$ cat config.mk
export PLATFORM = ihp-sg13g2
export DESIGN_NAME = prod_collect
export DESIGN_NICKNAME = d
export VERILOG_FILES = /design/src/rtl/seq_mac_pkg.sv /design/src/rtl/prod_collect.sv
export SDC_FILE = /design/constraint.sdc
export NUM_CORES = 1
export LEC_CHECK = 0
export ABC_AREA = 1
export ABC_CLOCK_PERIOD_IN_PS = 1400
export BUFFER_PORTS_ARGS = -buffer_cell sg13g2_buf_4
export CAP_MARGIN = 25
export CORE_ASPECT_RATIO = 0.5
export CORE_MARGIN = 25
export CORE_UTILIZATION = 54
export CTS_BUF_LIST = sg13g2_buf_2
export DETAILED_ROUTE_END_ITERATION = 16
export PLACE_DENSITY_LB_ADDON = 0.25
export RECOVER_POWER = 50
export REMOVE_ABC_BUFFERS = 1
export SYNTH_ARGS = -nofsm -noshare
export SYNTH_HDL_FRONTEND = slang
export SYNTH_SLANG_ARGS = --single-unit
$ cat constraint.sdc
create_clock -name clk_i -period 1.4 [get_ports clk_i]
set_input_delay 0.28 -clock clk_i [delete_from_list [all_inputs] [get_ports clk_i]]
set_output_delay 0.28 -clock clk_i [all_outputs]
set_load 0.02 [all_outputs]
$ cat src/rtl/seq_mac_pkg.sv
// Shared constants and types for the sequential-multiplier product collector.
package seq_mac_pkg;
   localparam int P         = 2;
   localparam int MAX_WIDTH = 16;

   typedef logic [4:0] cnt_t;
   typedef enum logic [1:0] {IDLE, COLLECT, HOLD} collect_state_e;
endpackage

$ cat src/rtl/prod_collect.sv
// Assembles a 2w-bit product from P-bit chunks (LS chunk first), sign-extends
// it and hands it out through a one-entry valid/ready output slot.
module prod_collect #(
   parameter int P         = seq_mac_pkg::P,
   parameter int MAX_WIDTH = seq_mac_pkg::MAX_WIDTH
) (
   input  logic                   clk_i,
   input  logic                   rst_i,
   input  logic                   start_i,
   input  logic [4:0]             width_i,
   input  logic                   chunk_valid_i,
   input  logic [P-1:0]           chunk_i,
   output logic                   busy_o,
   output logic [2*MAX_WIDTH-1:0] result_o,
   output logic                   result_valid_o,
   input  logic                   result_ready_i,
   output logic                   err_o
);
   import seq_mac_pkg::*;

   localparam int RW = 2 * MAX_WIDTH;

   collect_state_e r_state, w_state_nxt;
   cnt_t           r_cnt, w_cnt_nxt;
   logic [4:0]     r_w, w_w_nxt, w_w_latch;
   logic [RW-1:0]  r_asm, w_asm_nxt, w_asm_chunk, w_ext, r_result;
   logic           r_valid, r_err, w_err_nxt;
   logic           w_width_ok, w_last, w_slot_free, w_load, w_sign;

   assign w_width_ok  = (width_i != 5'd0) && !width_i[0] && (width_i <= 5'(MAX_WIDTH));
   assign w_w_latch   = w_width_ok ? width_i : 5'(MAX_WIDTH);
   assign w_last      = (r_cnt == r_w - 5'd1);
   assign w_slot_free = !r_valid || result_ready_i;

   // Assembly with the current chunk merged in, and its sign-extended view.
   // In HOLD no chunk is merged, so the extension sees the held product.
   always_comb begin
      // NOTE: every always_comb output gets a default first so no path can infer a latch.
      w_asm_chunk = r_asm;
      if (r_state == COLLECT && chunk_valid_i) begin
         for (int i = 0; i < RW / P; i++) begin
            if (r_cnt == cnt_t'(i)) w_asm_chunk[i*P +: P] = chunk_i;
         end
      end
      w_sign = 1'b0;
      for (int i = 0; i < RW; i++) begin
         if (i == 2 * int'(r_w) - 1) w_sign = w_asm_chunk[i];
      end
      for (int i = 0; i < RW; i++) begin
         w_ext[i] = (i < 2 * int'(r_w)) ? w_asm_chunk[i] : w_sign;
      end
   end

   always_comb begin
      w_state_nxt = r_state;
      w_cnt_nxt   = r_cnt;
      w_w_nxt     = r_w;
      w_asm_nxt   = r_asm;
      w_err_nxt   = r_err;
      w_load      = 1'b0;
      unique case (r_state)
         IDLE: begin
            if (start_i) begin
               w_asm_nxt   = '0;
               w_cnt_nxt   = '0;
               w_w_nxt     = w_w_latch;
               w_state_nxt = COLLECT;
               if (!w_width_ok) w_err_nxt = 1'b1;
            end
            if (chunk_valid_i) w_err_nxt = 1'b1;
         end
         COLLECT: begin
            if (start_i) begin
               w_asm_nxt   = '0;
               w_cnt_nxt   = '0;
               w_w_nxt     = w_w_latch;
               w_err_nxt   = 1'b1;
            end else if (chunk_valid_i) begin
               w_asm_nxt = w_asm_chunk;
               if (w_last) begin
                  w_cnt_nxt = '0;
                  if (w_slot_free) begin
                     w_load      = 1'b1;
                     w_state_nxt = IDLE;
                  end else begin
                     w_state_nxt = HOLD;
                  end
               end else begin
                  w_cnt_nxt = r_cnt + 5'd1;
               end
            end
         end
         HOLD: begin
            if (start_i || chunk_valid_i) w_err_nxt = 1'b1;
            // The slot is full on entry, so ready means handshake plus reload.
            if (result_ready_i) begin
               w_load      = 1'b1;
               w_state_nxt = IDLE;
            end
         end
         default: w_state_nxt = IDLE;
      endcase
   end

   always_ff @(posedge clk_i) begin
      // NOTE: state is updated with non-blocking assignments so every register samples pre-edge values.
      if (rst_i) begin
         r_state  <= IDLE;
         r_cnt    <= '0;
         r_w      <= '0;
         r_asm    <= '0;
         r_result <= '0;
         r_valid  <= 1'b0;
         r_err    <= 1'b0;
      end else begin
         r_state <= w_state_nxt;
         r_cnt   <= w_cnt_nxt;
         r_w     <= w_w_nxt;
         r_asm   <= w_asm_nxt;
         r_err   <= w_err_nxt;
         if (w_load) begin
            r_result <= w_ext;
            r_valid  <= 1'b1;
         end else if (r_valid && result_ready_i) begin
            r_valid  <= 1'b0;
         end
      end
   end

   assign busy_o         = (r_state != IDLE);
   assign result_o       = r_result;
   assign result_valid_o = r_valid;
   assign err_o          = r_err;
endmodule

[After elaboration in Yosys (flattened, before gate mapping)]
Index checks and enable logic that the tools add are counted.
W data, S select, Z words.
Word-level totals
  output and inout port bits: 35
  input bits: 12
  register bits after elaboration: 78
Operators by class
  eq/ne operators: 59
  $lt $le $gt $ge: 33
  reductions and logical operators: 21
  muxes and demuxes: 112
  add/sub/neg operators: 3
Operator list (count)
  $mux W32: 4
  $eq A6 B7 Y1 const A: 16
  $lt A5 B6 Y1 const A: 16
  $mux W1: 76
  $pmux W32 S2: 1
  $eq A5 B7 Y1 const A: 8
  $lt A4 B6 Y1 const A: 8
  $mux W2: 22
  $eq A5 B4 Y1 const B: 8
  $logic_not A32 Y1: 1
  $eq A4 B7 Y1 const A: 4
  $mux W5: 5
  $lt A3 B6 Y1 const A: 4
  $eq A5 B3 Y1 const B: 4
  $eq A3 B7 Y1 const A: 2
  $ne A2 B2 Y1 const B: 7
  $lt A1 B6 Y1 const A: 2
  $lt A2 B6 Y1 const A: 2
  $eq A5 B2 Y1 const B: 2
  $pmux W5 S2: 1
  $reduce_and A5 Y1: 2
  $ne A3 B3 Y1 const B: 3
  $eq A2 B7 Y1 const A: 1
  $sub A6 B1 Y7 const B: 1
  21 further kinds: 28

[Logic depth before layout (Yosys ltp)]
Gate-level depths: netlist (run 1).
  word-level depth: 36
  depth in mapped cells: 15

[Worst setup path before layout (run 1)]
OpenSTA, ideal clock, no wires.
  kind: in2reg
  from: input chunk_valid_i
  to: register r_result[28], in the netlist result_o[28]
  required time: 1.281 ns
  setup time: 0.119 ns
  stages on the path: 10
  data arrival time: 1.316 ns
  setup slack: -0.036 ns
  path through: nand3_1 > nor3_2 > nand3_1 > nand3_1 > nand2_2 > nor3_2 > nand3_1 > buf_4 > nor3_1 > nor2b_1
Between the ends
  cells in the longest elaborated chain, start to end: 35
RTL lines
  from (decl): RTL line prod_collect.sv:11  | input logic chunk_valid_i,
  $logic_and A1 B1 Y1: RTL line prod_collect.sv:40  | if (r_state == COLLECT && chunk_valid_i) begin
  $mux W32: RTL line prod_collect.sv:40
  $mux W1 (32 in a row): RTL line prod_collect.sv:47  | if (i == 2 * int'(r_w) - 1) w_sign = w_asm_chunk[i];
  $mux W1: RTL line prod_collect.sv:50  | w_ext[i] = (i < 2 * int'(r_w)) ? w_asm_chunk[i] : w_sign;
  to (signal assigned): RTL line prod_collect.sv:122  | r_result <= w_ext;
  to (decl): RTL line prod_collect.sv:26  | logic [RW-1:0] r_asm, w_asm_nxt, w_asm_chunk, w_ext, r_result;
Several ways; a longest one is shown, not always the timed one.
A chain may end at the register's enable or synchronous reset.

[Worst setup path in the final report (run 1)]
  from: register r_state[1]
  to: register r_result[26], in the netlist result_o[26]
Between the ends
  cells in the longest elaborated chain, start to end: 36
RTL lines
  from (decl): RTL line prod_collect.sv:23  | collect_state_e r_state, w_state_nxt;
  from (signal assigned): RTL line prod_collect.sv:116  | r_state <= w_state_nxt;
  $eq A2 B1 Y1: RTL line prod_collect.sv:40, prod_collect.sv:61
  $logic_and A1 B1 Y1: RTL line prod_collect.sv:40
  $mux W32: RTL line prod_collect.sv:40
  $mux W1 (32 in a row): RTL line prod_collect.sv:47
  $mux W1: RTL line prod_collect.sv:50
Several ways; a longest one is shown, not always the timed one.

==> results of run 1 <==
-- metal layers --
layer,vias to the layer above,share of wire
Metal4,9,0.049
Metal5,-,0.0063
Metal3,151,0.44
Metal2,1909,0.51
Metal1,2269,-
-- flip-flops by register name, summed over array words and instances, names as in the netlist --
signal / count
result_o: 32
r_asm: 32
err_o: 1
r_state: 2
result_valid_o: 1
r_cnt: 5
r_w: 4
-- kinds of logic (layout without fill, tap and decap cells) --
logic type | count (synthesis) | in the layout | synth area share
buffers and inverters | 77 | 253 | 0.07176
XOR/XNOR | 4 | 4 | 0.007505
AND/OR/NAND/NOR | 248 | 248 | 0.2594
multiplexers | 6 | 6 | 0.01407
other | 1 | 77 | 0.0009381
AO/OA/AOI/OAI | 135 | 135 | 0.1588
flip-flops | 77 | 77 | 0.4876
-- through the flow --
| stage | setup TNS [ns] | hold slack [ns] | area (sq um) | power [mW] |
|---|---|---|---|---|
| after floorplan | -25.99 | 0.2744 | 7998 | 3.143 |
| after global placement | -3.432 | 0.2876 | 9745 | 3.270 |
| after detailed placement | -5.054 | 0.2917 | 9745 | 3.274 |
| after CTS | -0.7936 | 0.09954 | 10270 | 3.967 |
| after global routing | -6.982 | 0.07137 | 10570 | 4.106 |
| final | -2.408 | 0.1052 | 10570 | 3.984 |
-- power groups by stage --
stage | clock (mW) | combinational, mW | sequential, mW
global route | 0.830 | 0.310 | 2.97
CTS | 0.742 | 0.253 | 2.97
global placement | 0 | 0.242 | 3.03
floorplan | 0 | 0.111 | 3.03
finish | 0.733 | 0.279 | 2.97
detailed placement | 0 | 0.246 | 3.03
-- worst min path at each step --
| stage | end |
|---|---|
| 2_1_floorplan | r_asm[0] |
| 3_3_place_gp | r_asm[20] |
| 3_5_place_dp | r_asm[20] |
| 4_1_cts | r_asm[25] |
| 5_1_grt | r_asm[25] |
| 6_report | r_asm[25] |
-- final cells by class --
class | count | area (sq um)
clock buffers | 17 | 154.2
inverters | 47 | 279.4
multi-input cells | 393 | 3669
fillers | 643 | 3444
repair buffers | 186 | 2110
tie cells | 77 | 558.8
flip-flops and latches | 77 | 3779
clock inverters | 3 | 16.33
-- critical path, delay by kind of cell (launching register included) --
kind	cells	cell delay, ns
DFF	1	0.21
and+or+nand+nor	9	0.81
buffers and inverters	4	0.40
-- cells in the mapped netlist, drive strengths merged --
| master | count | area share |
|---|---|---|
| nor3 | 29 | 0.038 |
| nor4 | 2 | 0.0028 |
| nor2 | 51 | 0.048 |
| nand3 | 13 | 0.015 |
| tiehi | 1 | 0.00094 |
| inv | 47 | 0.034 |
| a21oi | 86 | 0.10 |
| a21o | 1 | 0.0016 |
| nor2b | 10 | 0.012 |
| mux2 | 6 | 0.014 |
| nand2b | 26 | 0.030 |
| nand3b | 2 | 0.0033 |
| dfrbpq | 77 | 0.49 |
| buf | 30 | 0.038 |
| o21ai | 48 | 0.056 |
| nand2 | 115 | 0.11 |
| xnor2 | 4 | 0.0075 |
-- timing repair --
action	4_1_cts	5_1_grt
pin swaps	15	17
gates resized for setup	47	41
endpoints found under the setup margin	33	60
setup buffers	16	12
==> impl_metrics.csv, run 1 <==
group,metric,value,unit
timing,setup_viol_count_final,35,
drt,drc,0,
placement,hpwl,13.08,mm
clocking,cts_tree,"done",
layout,syn2layout_area_growth,36.59,%
grt,grt_pass1_wl,27.15,mm
critical_path,worst-setup-path-type,"flop to flop",
synthesis,yosysWarnings,1,
die,taps,0,
timing,max_slew.worst_pin.slew,0.2334,ns
grt,gr-max-usage-layer,"Metal2",
die,ios,47,
clocking,htree_levels,4,
critical_path,worst_path_max_delay_cell,"dfrbpq_2",
critical_path,ff2ff_path_depth,13,
grt,grtUsagemetal3,0.1312,
synthesis,syn-instance-count,548,
clocking,cts_root_buf,"buf_2",
clocking,cts_made_buffers,17,
die,die_w,219.3,microns
hold_path,holdCritPathClass,"input port to flop",
critical_path,crit_required,1.63,ns
clocking,clk-insertion-delay-late,0.35,ns
timing,max_freq,661.1,MHz
grt,first_global_vias,4363,
die,die_area,29520,sq um
placement,placed_cells,759,
layout,final_cell_mix,"98 x buf_1, 94 x nand2_1, 77 x a21oi_1, 77 x tiehi, 73 x dfrbpq_1",
synthesis,ys_seq_elements,77,
pwr,intPower,3.302,mW
timing,fin_skew,0.01141,ns
synthesis,ys_seq_area_frac,0.4876,
timing,relSlewSlack,0.9069,
critical_path,worstSetupStartpoint,"r_state[1]",
drt,ant_nets,0,
drt,metal4WireLength,849,microns
layout,n_antenna_cell,0,
critical_path,endpoint,"result_o[26]",
pwr,powerDensity,377.0,nW/um^2
grt,grtUsagemetal4,0.0007682,
critical_path,worstReg2RegStart,"r_state[1]",
die,start_util,0.5522,
grt,overflow,0,
critical_path,arrival,1.75,ns
placement,finalWeightedCongestion,0.4911,
critical_path,worstSetupStartpointType,"flop",
clocking,clk_pin_slew,0.06,ns
drt,vias,4338,
grt,gr-usage-metal2,0.1919,
synthesis,syn-cell-area,7737,sq um
outcome,status,"finished with violations",
job,drv_cap,0,
timing,drv_fanout,1,
critical_path,cp-end-kind,"flop",
grt,grt_max_degree,17,
synthesis,avgSynthCellArea,14.12,sq um
layout,fin_util,0.7542,
pwr,ir_drop,12.96,mV
pwr,comb_power_share,0.070,
hold_path,min_from,"rst_i",
layout,drive_gt1_frac,0.2200,
clocking,cts_buffer_depth,2,
synthesis,synth_cell_type_count,25,
drt,wl_metal3,7.693,mm
critical_path,path_cells,"inv_4, nand3_1, buf_2, nor3_2, buf_1, nand3_1, nand2_2, nor2_2, nor3_2, nand3_1, buf_8, nor3_2, nor2b_1",
drt,drt_pass1_iterations,4,
critical_path,reg2reg_to,"result_o[26]",
placement,portBuffers,46,
pwr,power.share.sequential,0.746,
drt,wl_per_cell,21.85,microns
placement,post-place-ws,-0.2448,ns
drt,drtIter0Drc,251,
pwr,clkPwrFrac,0.184,
timing,fin_ws,-0.1126,ns
clocking,hold_buffers,0,
pwr,sw_frac_of_total,0.1712,
layout,nNetsFinal,811,
timing,hold_viol,0,
hold_path,worstHoldPathCells,2,
drt,drt_wl_total,17.48,mm
outcome,violations,"max-fanout violations, negative setup slack",
timing,layout_min_cycle_time,1.513,ns
timing,finalCritPeriodShare,1.080,
drt,via_per_inst,5.423,
clocking,cts_sinks,77,
grt,grt_use_total,0.07964,
pwr,p_sw,0.6821,mW
pwr,cellLeakagePower,278.1,nW
critical_path,slowest_delay,0.21,ns
critical_path,worst-path-max-fanout,8,
die,core-area,14010,sq um
drt,wl_metal2,8.829,mm
die,row_count,22,
timing,rsz0062_at_grt,"true",
layout,final_common_cell,"buf_1",
layout,layout.cells.non_filler,800,
die,die_h,134.6,microns
timing,drv_slew,0,
grt,antenna_found_initial,0,
critical_path,regToRegSetupSlack,-0.11,ns
(Power assumes the default switching activity.)
==> run 2, diff against run 1 <==
Settings changed: SETUP_SLACK_MARGIN set to 0.02.
==> impl_metrics.csv, run 2 (synthesis results as in run 1) <==
group,metric,value,unit
die,row_count,22,
timing,fin_skew,0.01303,ns
critical_path,slowest_delay,0.21,ns
timing,setup_viol_count_final,34,
grt,grt_use_total,0.07988,
pwr,ir_drop,13.07,mV
clocking,htree_levels,4,
critical_path,reg2reg_to,"result_o[26]",
timing,relSlewSlack,0.8982,
critical_path,path_cells,"inv_4, nand3_1, buf_2, nor3_2, buf_1, nand3_1, nand2_2, nor2_2, nor3_2, nand3_1, buf_8, nor3_2, nor2b_1",
timing,max_freq,648.0,MHz
placement,finalWeightedCongestion,0.4911,
critical_path,worstReg2RegStart,"r_state[1]",
drt,drt_pass1_iterations,5,
drt,via_per_inst,5.467,
critical_path,path_depth,13,
grt,grt_max_degree,17,
grt,first_global_vias,4361,
timing,setup-tns-final,-2.775,ns
drt,drc,0,
critical_path,worstSetupStartpointType,"flop",
hold_path,holdCritPathClass,"input port to flop",
critical_path,worst-setup-path-type,"flop to flop",
layout,syn2layout_area_growth,36.87,%
drt,wl_metal3,7.697,mm
drt,wl_per_cell,21.94,microns
layout,final_cell_mix,"98 x buf_1, 94 x nand2_1, 77 x tiehi",
die,ios,47,
clocking,cts_tree,"done",
timing,rsz0062_at_grt,"true",
critical_path,cp.buffers_inverters,4,
critical_path,ff2ff_path_depth,13,
layout,drive_gt1_frac,0.2272,
critical_path,worst_path_max_delay_cell,"dfrbpq_2",
drt,metal4WireLength,729,microns
critical_path,worst-path-max-fanout,8,
drt,drtIter0Drc,257,
clocking,cts_sinks,77,
clocking,cts_made_buffers,17,
placement,portBuffers,46,
critical_path,worstSetupStartpoint,"r_state[1]",
timing,max_slew.worst_pin.slew,0.2553,ns
drt,wl_metal2,9.009,mm
layout,finish.instance_area,10590,sq um
grt,grt_pass1_wl,27.22,mm
placement,hpwl,13.08,mm
outcome,violations,"max-fanout violations, negative setup slack",
timing,fin_ws,-0.1432,ns
drt,ant_nets,0,
timing,drv_slew,0,
critical_path,crit_required,1.63,ns
die,core-area,14010,sq um
placement,place_area,9745,sq um
layout,nNetsFinal,812,
drt,vias,4379,
clocking,hold_buffers,0,
die,start_util,0.5522,
pwr,power.total,3.985,mW
layout,final_common_cell,"buf_1",
layout,n_antenna_cell,0,
critical_path,endpoint,"result_o[26]",
drt,highest_layer,"Metal5",
timing,hold_viol,0,
timing,fin_hold_ws,0.1178,ns
grt,antenna_found_initial,0,
drt,drt_wl_total,17.58,mm
die,die_h,134.6,microns
critical_path,regToRegSetupSlack,-0.14,ns
outcome,status,"finished with violations",
pwr,cellLeakagePower,277.4,nW
clocking,cts_root_buf,"buf_2",
layout,fin_util,0.7558,
die,die_area,29520,sq um
timing,drv_fanout,1,
timing,layout_min_cycle_time,1.543,ns
clocking,clk_pin_slew,0.07,ns
grt,overflow,0,
clocking,clk-insertion-delay-late,0.34,ns
die,taps,0,
pwr,powerDensity,376.4,nW/um^2
timing,finalCritPeriodShare,1.102,
critical_path,arrival,1.77,ns
critical_path,cp-end-kind,"flop",
die,die_w,219.3,microns
critical_path,critPathTopFamily,"simple AND/OR/NAND/NOR gates",
clocking,cts_buffer_depth,2,
job,drv_cap,0,
[run 2: cell count changes in the layout (fill, tap and decap cells not counted)]
cell and delta:
nor2_2 +2, a21oi_1 -2, a21oi_2 +2, buf_16 -1, dfrbpq_1 -1, dfrbpq_2 +1
nor2_1 -2, buf_8 +2
[run 2: area by class of cell]
| class | count | area [sq um] |
|---|---|---|
| Clock inverter | 3 | 16.33 |
| Tie cell | 77 | 558.8 |
| Fill cell | 642 | 3422 |
| Sequential cell | 77 | 3781 |
| Clock buffer | 17 | 154.2 |
| Multi-Input combinational cell | 393 | 3687 |
| Timing Repair Buffer | 187 | 2112 |
| Inverter | 47 | 279.4 |
[run 2: report_power, final]
part,switching (mW),internal (mW)
sequential,0.00633,2.97
clock,0.486,0.243
combinational,0.190,0.0929
total,0.683,3.30
[run 2: metal layers]
metal,up-vias,global-route usage
Metal1,2279,-
Metal2,1939,0.1930
Metal3,151,0.1312
Metal4,10,0.0007682
Metal5,-,0.001879
[run 2: worst reg2reg max path, stage by stage (launching register included)]
cell	delay [ns]
dfrbpq_2	0.21
inv_4	0.03
nand3_1	0.07
buf_2	0.12
nor3_2	0.18
buf_1	0.14
nand3_1	0.10
nand2_2	0.06
nor2_2	0.05
nor3_2	0.13
nand3_1	0.13
buf_8	0.13
nor3_2	0.08
nor2b_1	0.04
[run 2: per-stage QoR]
| stage | setup WS, ns | cells |
|---|---|---|
| final | -0.1432 | 801 |
| after global routing | -0.2346 | 801 |
| after CTS | -0.07064 | 795 |
| after detailed placement | -0.2448 | 759 |
| after global placement | -0.1590 | 759 |
| after floorplan | -0.8285 | 594 |
[run 2: how the worst min path moves through the flow]
stage,from,end,depth (start not counted)
global placement,r_asm[20],r_asm[20],2
global route,rst_i,r_asm[25],2
detailed placement,r_asm[20],r_asm[20],2
floorplan,r_asm[0],r_asm[0],2
CTS,rst_i,r_asm[25],2
finish,rst_i,r_asm[24],2
[run 2: what timing repair did]
item / in CTS / in global routing
gates resized for setup: 52 / 45
pin swaps: 18 / 16
endpoints found under the hold margin: 0 / 0
setup buffers: 17 / 13
endpoints found under the setup margin: 34 / 63
